$ cat config.mk
export PLATFORM = asap7
export DESIGN_NAME = hidden_update_engine
export DESIGN_NICKNAME = d
export VERILOG_FILES = /design/src/rtl/hidden_bp_pkg.sv /design/src/rtl/bp_sat_mac.sv /design/src/rtl/hidden_update_engine.sv
export SDC_FILE = /design/constraint.sdc
export NUM_CORES = 1
export LEC_CHECK = 0
export BUFFER_PORTS_ARGS = -buffer_cell BUFx4_ASAP7_75t_R
export CAP_MARGIN = 20
export CORE_ASPECT_RATIO = 1.25
export CORE_UTILIZATION = 45
export CORNER = TC
export CTS_CLUSTER_SIZE = 40
export DETAILED_ROUTE_END_ITERATION = 10
export PLACE_DENSITY = 0.74
export SYNTH_ARGS = -nofsm -noshare
export SYNTH_HDL_FRONTEND = slang
export SYNTH_SLANG_ARGS = --single-unit
$ cat constraint.sdc
# times in ps, capacitances in fF
create_clock -name clk_i -period 1390 [get_ports clk_i]
set_input_delay 278 -clock clk_i [delete_from_list [all_inputs] [get_ports clk_i]]
set_output_delay 278 -clock clk_i [all_outputs]
set_load 1 [all_outputs]
$ cat src/rtl/hidden_bp_pkg.sv
// hidden_bp_pkg: shared FSM state encoding and default sizes for the hidden-layer weight updater
package hidden_bp_pkg;
  localparam int N_IN_D = 4;
  localparam int WW_D = 8;
  localparam int HW_D = 10;
  localparam int FW_D = 19;
  localparam int LR_SHIFT_D = 4;
  typedef enum logic [1:0] {IDLE, UPDATE, DONE} state_e;
endpackage

$ cat src/rtl/bp_sat_mac.sv
// bp_sat_mac: one weight update w - ((g*h*2) >>> LR_SHIFT), saturated to WW bits, zeroed when gated off
module bp_sat_mac import hidden_bp_pkg::*; #(
  parameter int WW = WW_D,
  parameter int HW = HW_D,
  parameter int FW = FW_D,
  parameter int LR_SHIFT = LR_SHIFT_D
) (
  input  logic signed [FW+1:0] g_i,
  input  logic [HW-1:0]        hidden_i,
  input  logic signed [WW-1:0] w_i,
  input  logic                 gate_i,
  output logic signed [WW-1:0] w_o
);
  // PW holds g*h*2 exactly, so nothing is lost before saturation
  localparam int PW = FW + HW + 4;
  localparam logic signed [PW:0] MAX_V = (PW+1)'((1 << (WW - 1)) - 1);
  localparam logic signed [PW:0] MIN_V = ~MAX_V;
  logic signed [PW-1:0] prod, term;
  logic signed [PW:0] diff;
  always_comb begin
    prod = PW'(g_i) * PW'($signed({1'b0, hidden_i}));
    term = (prod <<< 1) >>> LR_SHIFT;
    diff = (PW+1)'(w_i) - (PW+1)'(term);
    w_o = !gate_i ? '0 : diff > MAX_V ? MAX_V[WW-1:0] : diff < MIN_V ? MIN_V[WW-1:0] : diff[WW-1:0];
  end
endmodule

$ cat src/rtl/hidden_update_engine.sv
// hidden_update_engine: captures operands on start, then updates one weight per cycle through a
// single shared saturating MAC, pulsing done_o after the last weight.
module hidden_update_engine import hidden_bp_pkg::*; #(
  parameter int N_IN = N_IN_D,
  parameter int WW = WW_D,
  parameter int HW = HW_D,
  parameter int FW = FW_D,
  parameter int LR_SHIFT = LR_SHIFT_D
) (
  input  logic                 clk_i,
  input  logic                 rst_i,
  input  logic                 start_i,
  input  logic                 clear_i,
  input  logic [N_IN-1:0]      target_i,
  input  logic [FW-1:0]        final_i,
  input  logic [HW-1:0]        hidden_i,
  input  logic [N_IN*WW-1:0]   w_i,
  output logic [N_IN*WW-1:0]   w_o,
  output logic                 busy_o,
  output logic                 done_o
);
  localparam int KW = N_IN > 1 ? $clog2(N_IN) : 1;
  state_e state_q;
  logic [KW-1:0] k_q;
  logic [N_IN-1:0] tgt_q;
  logic [HW-1:0] hid_q;
  logic signed [FW+1:0] g_q;
  logic [N_IN*WW-1:0] w_cap_q, w_q;
  logic busy_q, done_q, last_k;
  logic signed [WW-1:0] w_d;
  assign last_k = k_q == KW'(N_IN - 1);
  bp_sat_mac #(.WW(WW), .HW(HW), .FW(FW), .LR_SHIFT(LR_SHIFT)) u_mac (
    .g_i(g_q),
    .hidden_i(hid_q),
    .w_i(w_cap_q[k_q*WW +: WW]),
    .gate_i(tgt_q[k_q] | (hid_q != '0)),
    .w_o(w_d)
  );
  always_ff @(posedge clk_i) begin
    if (!rst_i) begin
      state_q <= IDLE;
      k_q <= '0;
      tgt_q <= '0;
      hid_q <= '0;
      g_q <= '0;
      w_cap_q <= '0;
      w_q <= '0;
      busy_q <= 1'b0;
      done_q <= 1'b0;
    end else if (clear_i) begin
      state_q <= IDLE;
      k_q <= '0;
      w_q <= '0;
      busy_q <= 1'b0;
      done_q <= 1'b0;
    end else begin
      case (state_q)
        IDLE: if (start_i) begin
          tgt_q <= target_i;
          hid_q <= hidden_i;
          w_cap_q <= w_i;
          g_q <= ((FW+2)'(target_i) - (FW+2)'(final_i)) << 1;
          k_q <= '0;
          busy_q <= 1'b1;
          state_q <= UPDATE;
        end
        UPDATE: begin
          w_q[k_q*WW +: WW] <= w_d;
          k_q <= last_k ? '0 : k_q + 1'b1;
          if (last_k) begin
            state_q <= DONE;
            done_q <= 1'b1;
          end
        end
        DONE: begin
          state_q <= IDLE;
          busy_q <= 1'b0;
          done_q <= 1'b0;
        end
        default: state_q <= IDLE;
      endcase
    end
  end
  assign w_o = w_q;
  assign busy_o = busy_q;
  assign done_o = done_q;
endmodule

==> summary.txt, run 1 <==
status: finished, final reports clean
Hold Fails Final Rpt: 0
first-pass GRT wire length: 6336 um
CTS tree: built
largest net degree at the start of global routing: 72
setup bufs post-CTS: 0
vias in the first global route: 13,610
gr usage total: 0.08520
post-synth top area share: 0.1727
mapped cell area: 206.9 sq um
Critical Path RT: 1445 ps
Yosys reg bits: 104
CP endpoint kind: flip-flop
routed vias/inst: 6.802
routed length per instance: 1.861 um
Min-Delay Startpoint: busy_o
most frequent cells after synthesis: INVx1, NOR2x1, FAx1, NAND2x1, XNOR2x2
Final Wtd Congestion: 0.5753
Core Rows: 88
Iter 0 DRT Violations: 305
Worst-path clk slew: 23 ps
CTS Root Cell: BUFx8
Ys Warns: 1
Syn Area/Cell: 0.1136 sq um
die area: 550.1 sq um
CTS resizes: 0
grt ovf: 0
R2R Setup Slk: 218 ps
slowest cell delay on critical path: 115 ps
M4 wire length: 273 um
Syn-to-layout area delta: 5.716%
design area: 218.7 sq um
Num CTS Buffers: 9
fin crit share: 0.8429
hold depth: 1
Synth Flop Type: DFFHQNx1
Setup CP Type: flip-flop to flip-flop
Mapped Cells: 1,821
nets@finish: 2,086
CTS Sinks: 104
post-layout utilization of the core: 0.4815
fin. max-slew vios: 0
startpoint types: flip-flop
vias: 13,760
Unique masters post-synth: 43
Leak Pwr: 203.5 nW
Power per Cell Area: 1597 nW/um^2
RSZ-0062 raised after global routing: no
Fin Setup TNS: 0 ps
Starting Density: 0.4555
worst-case hold slack: 57.38 ps
Worst path slowest cell: FAx1
Die X: 21.18 um
min-delay worst type: flip-flop to flip-flop
Post-DRT Antenna Nets: 0
DP Wirelength: 3134 um
most frequent CP cell: FAx1
Max Buffers Root-to-Sink: 2
Max Cap Violations: 0
Critical R2R Launch: g_q[2]
Cell Area, Placed: 215.4 sq um
fillcell total: 2,257
Max Clock Freq: 853.5 MHz
Async SR Flop Fraction: 0
RR Endpoint: w_o[0]
DRT Wirelength: 3764 um
count leader, synth: INVx1
# setup viols final: 0
Worst Path Max Fanout: 15
M2 wire length: 1298 um
critical path arrival: 1226 ps
syn nets: 2,065
die height: 25.97 um
reg2reg path depth: 27
Clock Skew: 7.492 ps
relative slew slack: 0.3266
Yosys top cell by area: FAx1
DR WL M3: 2126 um
DRC viols: 0
worst-margin pin slew: 215.5 ps
maximum VDD drop: 0.0009173 V
top cells by area, synth: FAx1, DFFHQNx1, NOR2x1
sequential share of the synthesized area: 0.1466
PortBufs: 102
worst skew pair latency: 62 ps
Core Area: 454.2 sq um
area of the multi-input gates: 152.2 sq um
Endpoint, Worst Hold: busy_o
share of layout cells above drive strength 1: 0.3313
io pins: 103
First-pass DRT Iterations: 4
Period minus WS final: 1172 ps
Reg area: 30.33 sq um
H-tree level count: 3
diode count: 0
Hold Buf Count CTS: 0
-- power by group --
part | leakage (nW) | switching, mW | internal (mW)
combinational | 176 | 0.0925 | 0.0853
sequential | 23.1 | 0.00858 | 0.0933
clock | 3.91 | 0.0366 | 0.0329
-- area by class of cell --
type | instances | share of cell area
flip-flops and latches | 104 | 0.1387
multi-input cells | 1246 | 0.6961
clock inverters | 6 | 0.006066
inverters | 364 | 0.07293
clock buffers | 10 | 0.009199
repair buffers | 117 | 0.05360
well taps | 176 | 0.02347
-- sequential cells by signal (all words and copies together), names as in the netlist --
name     count
busy_o       1
done_o       1
g_q         20
hid_q       10
k_q          2
state_q      2
tgt_q        4
w_cap_q     32
w_o         32
-- critical path, delay by kind of cell (launching register included) --
| kind | cells | cell delay [ps] |
|---|---|---|
| xor+xnor | 2 | 73 |
| fa+ha+maj | 8 | 425 |
| buf+inv | 5 | 110 |
| flops | 1 | 115 |
| compound gates | 7 | 234 |
| simple gates | 5 | 202 |
-- layer usage --
metal / part of all wire / vias to the layer above / global-route usage
M5: 0.018 / 0 / 0.01417
M4: 0.073 / 69 / 0.01795
M2: 0.34 / 7745 / 0.1802
M7: 0 / - / 0
M3: 0.56 / 625 / 0.1962
M1: - / 5321 / -
M6: 0 / 0 / 0
-- cell usage in the layout, fill, tap and decap left out, drive strengths merged, types with 11 or more instances in the layout --
| master | n |
|---|---|
| NAND2 | 137 |
| OR2 | 76 |
| INV | 367 |
| OR4 | 21 |
| AO22 | 11 |
| OA21 | 42 |
| AO21 | 56 |
| NOR2 | 216 |
| OAI21 | 23 |
| AND2 | 59 |
| AND3 | 33 |
| XOR2 | 42 |
| OA211 | 93 |
| DFFHQN | 104 |
| FA | 175 |
| BUF | 127 |
| OR3 | 38 |
| MAJ | 30 |
| XNOR2 | 115 |
-- through the flow --
step / setup WS (ps) / power [mW] / std cells
floorplan: 309.6 / 0.2663 / 1821
global placement: 227.3 / 0.2813 / 2007
detailed placement: 213.1 / 0.2831 / 2007
CTS: 208.6 / 0.3500 / 2023
global route: 165.8 / 0.3604 / 2023
finish: 218.3 / 0.3494 / 2023
-- worst max path at each step --
| stage | from | to | slack (ps) | depth (start not counted) |
|---|---|---|---|---|
| 2_1_floorplan | hid_q[2] | w_o[17] | 310 | 28 |
| 3_3_place_gp | g_q[2] | w_o[8] | 227 | 27 |
| 3_5_place_dp | hid_q[6] | w_o[8] | 213 | 26 |
| 4_1_cts | hid_q[6] | w_o[0] | 209 | 26 |
| 5_1_grt | g_q[2] | w_o[0] | 166 | 27 |
| 6_report | g_q[2] | w_o[0] | 218 | 27 |
-- cell families (layout without fill, tap and decap cells) --
kind of cell,Yosys count,count (layout),synth area share
compound gates,278,278,0.1589
xor+xnor,157,157,0.1222
fa+ha+maj,205,205,0.1917
buf+inv,471,497,0.1175
flops,104,104,0.1466
simple gates,606,606,0.2631
Note: power is estimated with default switching activity, not from simulation.
==> run 2: changes to the inputs <==
==> constraint.sdc (replaced) <==
# times in ps, capacitances in fF
create_clock -name clk_i -period 1221 [get_ports clk_i]
set_input_delay 244.2 -clock clk_i [delete_from_list [all_inputs] [get_ports clk_i]]
set_output_delay 244.2 -clock clk_i [all_outputs]
set_load 1 [all_outputs]
==> run 2 against run 1 <==
Net effect: maximum frequency grew 0.98%; largest power group unchanged; die area did not move; global-route usage grew 0.12 points; register-to-register slack got worse by 160 ps; cell area increased by 0.15%; routed wire length grew 0.77%; clock-buffer cell count stayed put; clock skew fell by 0.69 ps; combinational power up 15%; sequential power up 13%.
==> summary.txt, run 2 (synthesis results as in run 1) <==
routed length per instance: 1.865 um
Clock Skew: 6.803 ps
maximum VDD drop: 0.0007263 V
CP bufs+invs: 4
First-pass DRT Iterations: 4
setup bufs post-CTS: 0
DRT Wirelength: 3793 um
Num CTS Buffers: 9
fin crit share: 0.9504
Power per Cell Area: 1788 nW/um^2
Post-DRT Antenna Nets: 0
diode count: 0
Max Clock Freq: 861.8 MHz
most frequent cells in the layout: INVx1, NOR2x1, FAx1, NAND2x1, XNOR2x2
Leak Pwr: 205.0 nW
M2 Use GR: 0.1811
Starting Density: 0.4555
DRC viols: 0
H-tree level count: 3
design area: 219.1 sq um
Fin Setup TNS: 0 ps
io pins: 103
Worst path slowest cell: FAx1
Syn-to-layout area delta: 5.878%
gr usage total: 0.08639
Crit path max-delay family: adder cells
PortBufs: 102
Max Cap Violations: 0
Pwr Total: 0.3916 mW
GRT busiest layer: M3
DP Wirelength: 3177 um
largest net degree at the start of global routing: 94
routed vias/inst: 6.824
Final Wtd Congestion: 0.5709
Cell Area, Placed: 216.4 sq um
CP endpoint kind: flip-flop
RSZ-0062 raised after global routing: no
vias in the first global route: 13,910
Hold Buf Count CTS: 0
Worst-path clk slew: 21 ps
Critical Path RT: 1277 ps
first-pass GRT wire length: 6421 um
fin. max-slew vios: 0
min-delay worst type: flip-flop to flip-flop
grt ovf: 0
# setup viols final: 0
dpl cells: 2,018
Setup CP Type: flip-flop to flip-flop
CTS resizes: 0
Final Non-Filler Cells: 2,034
vias: 13,880
Worst Path Max Fanout: 12
fillcell total: 2,278
Hold Fails Final Rpt: 0
Period minus WS final: 1160 ps
Max Buffers Root-to-Sink: 2
CTS Root Cell: BUFx8
nets@finish: 2,097
CTS Sinks: 104
CTS tree: built
grt M4 use: 0.01584
status: finished, final reports clean
worst-margin pin slew: 232.0 ps
slowest cell delay on critical path: 144 ps
worst skew pair latency: 61 ps
Die X: 21.18 um
most frequent CP cell: FAx1
Core Rows: 88
share of layout cells above drive strength 1: 0.3353
Iter 0 DRT Violations: 385
commonest non-fill, non-tap cell in the layout: INVx1
critical path arrival: 1216 ps
die height: 25.97 um
grt M3 use: 0.1995
die area: 550.1 sq um
relative slew slack: 0.2751
Core Area: 454.2 sq um
startpoint types: flip-flop
==> run 2: stage by stage <==
step	hold WS [ps]	util	setup WS, ps
6_report	58.23	0.4823	60.62
5_1_grt	60.56	0.4823	12.38
4_1_cts	58.32	0.4823	63.66
3_5_place_dp	57.79	0.4764	66.82
3_3_place_gp	57.51	0.4764	81.31
2_1_floorplan	55.10	-	140.6
==> run 2: path summary, 6_finish.rpt <==
| path | start | endpoint | slack, ps | cells past startpoint |
|---|---|---|---|---|
| min reg2reg | busy_o | busy_o | 58 | 1 |
| max reg2reg | g_q[6] | w_o[16] | 61 | 26 |
| max | g_q[6] | w_o[16] | 61 | 26 |
| min | busy_o | busy_o | 58 | 1 |
==> run 2: where the power goes <==
group / leakage (nW) / switching (mW) / internal, mW
Clock: 3.38 / 0.0406 / 0.0322
Combinational: 178 / 0.106 / 0.0978
Sequential: 23.1 / 0.00875 / 0.106
==> run 2: layout make-up <==
type                    instances  area [sq um]  area share
well taps                     176         5.132     0.02343
clock buffers                  10         1.779    0.008120
inverters                     364         15.95     0.07282
repair buffers                128         12.74     0.05817
flip-flops and latches        104         30.33      0.1384
multi-input cells            1246         152.2      0.6950
clock inverters                 6        0.8748    0.003994
==> run 2: routing by layer <==
layer	wire length (um)	share of wire
M2	1345	0.35
M3	2132	0.56
M6	0	0
M7	0	0
M4	225	0.059
M5	89	0.023
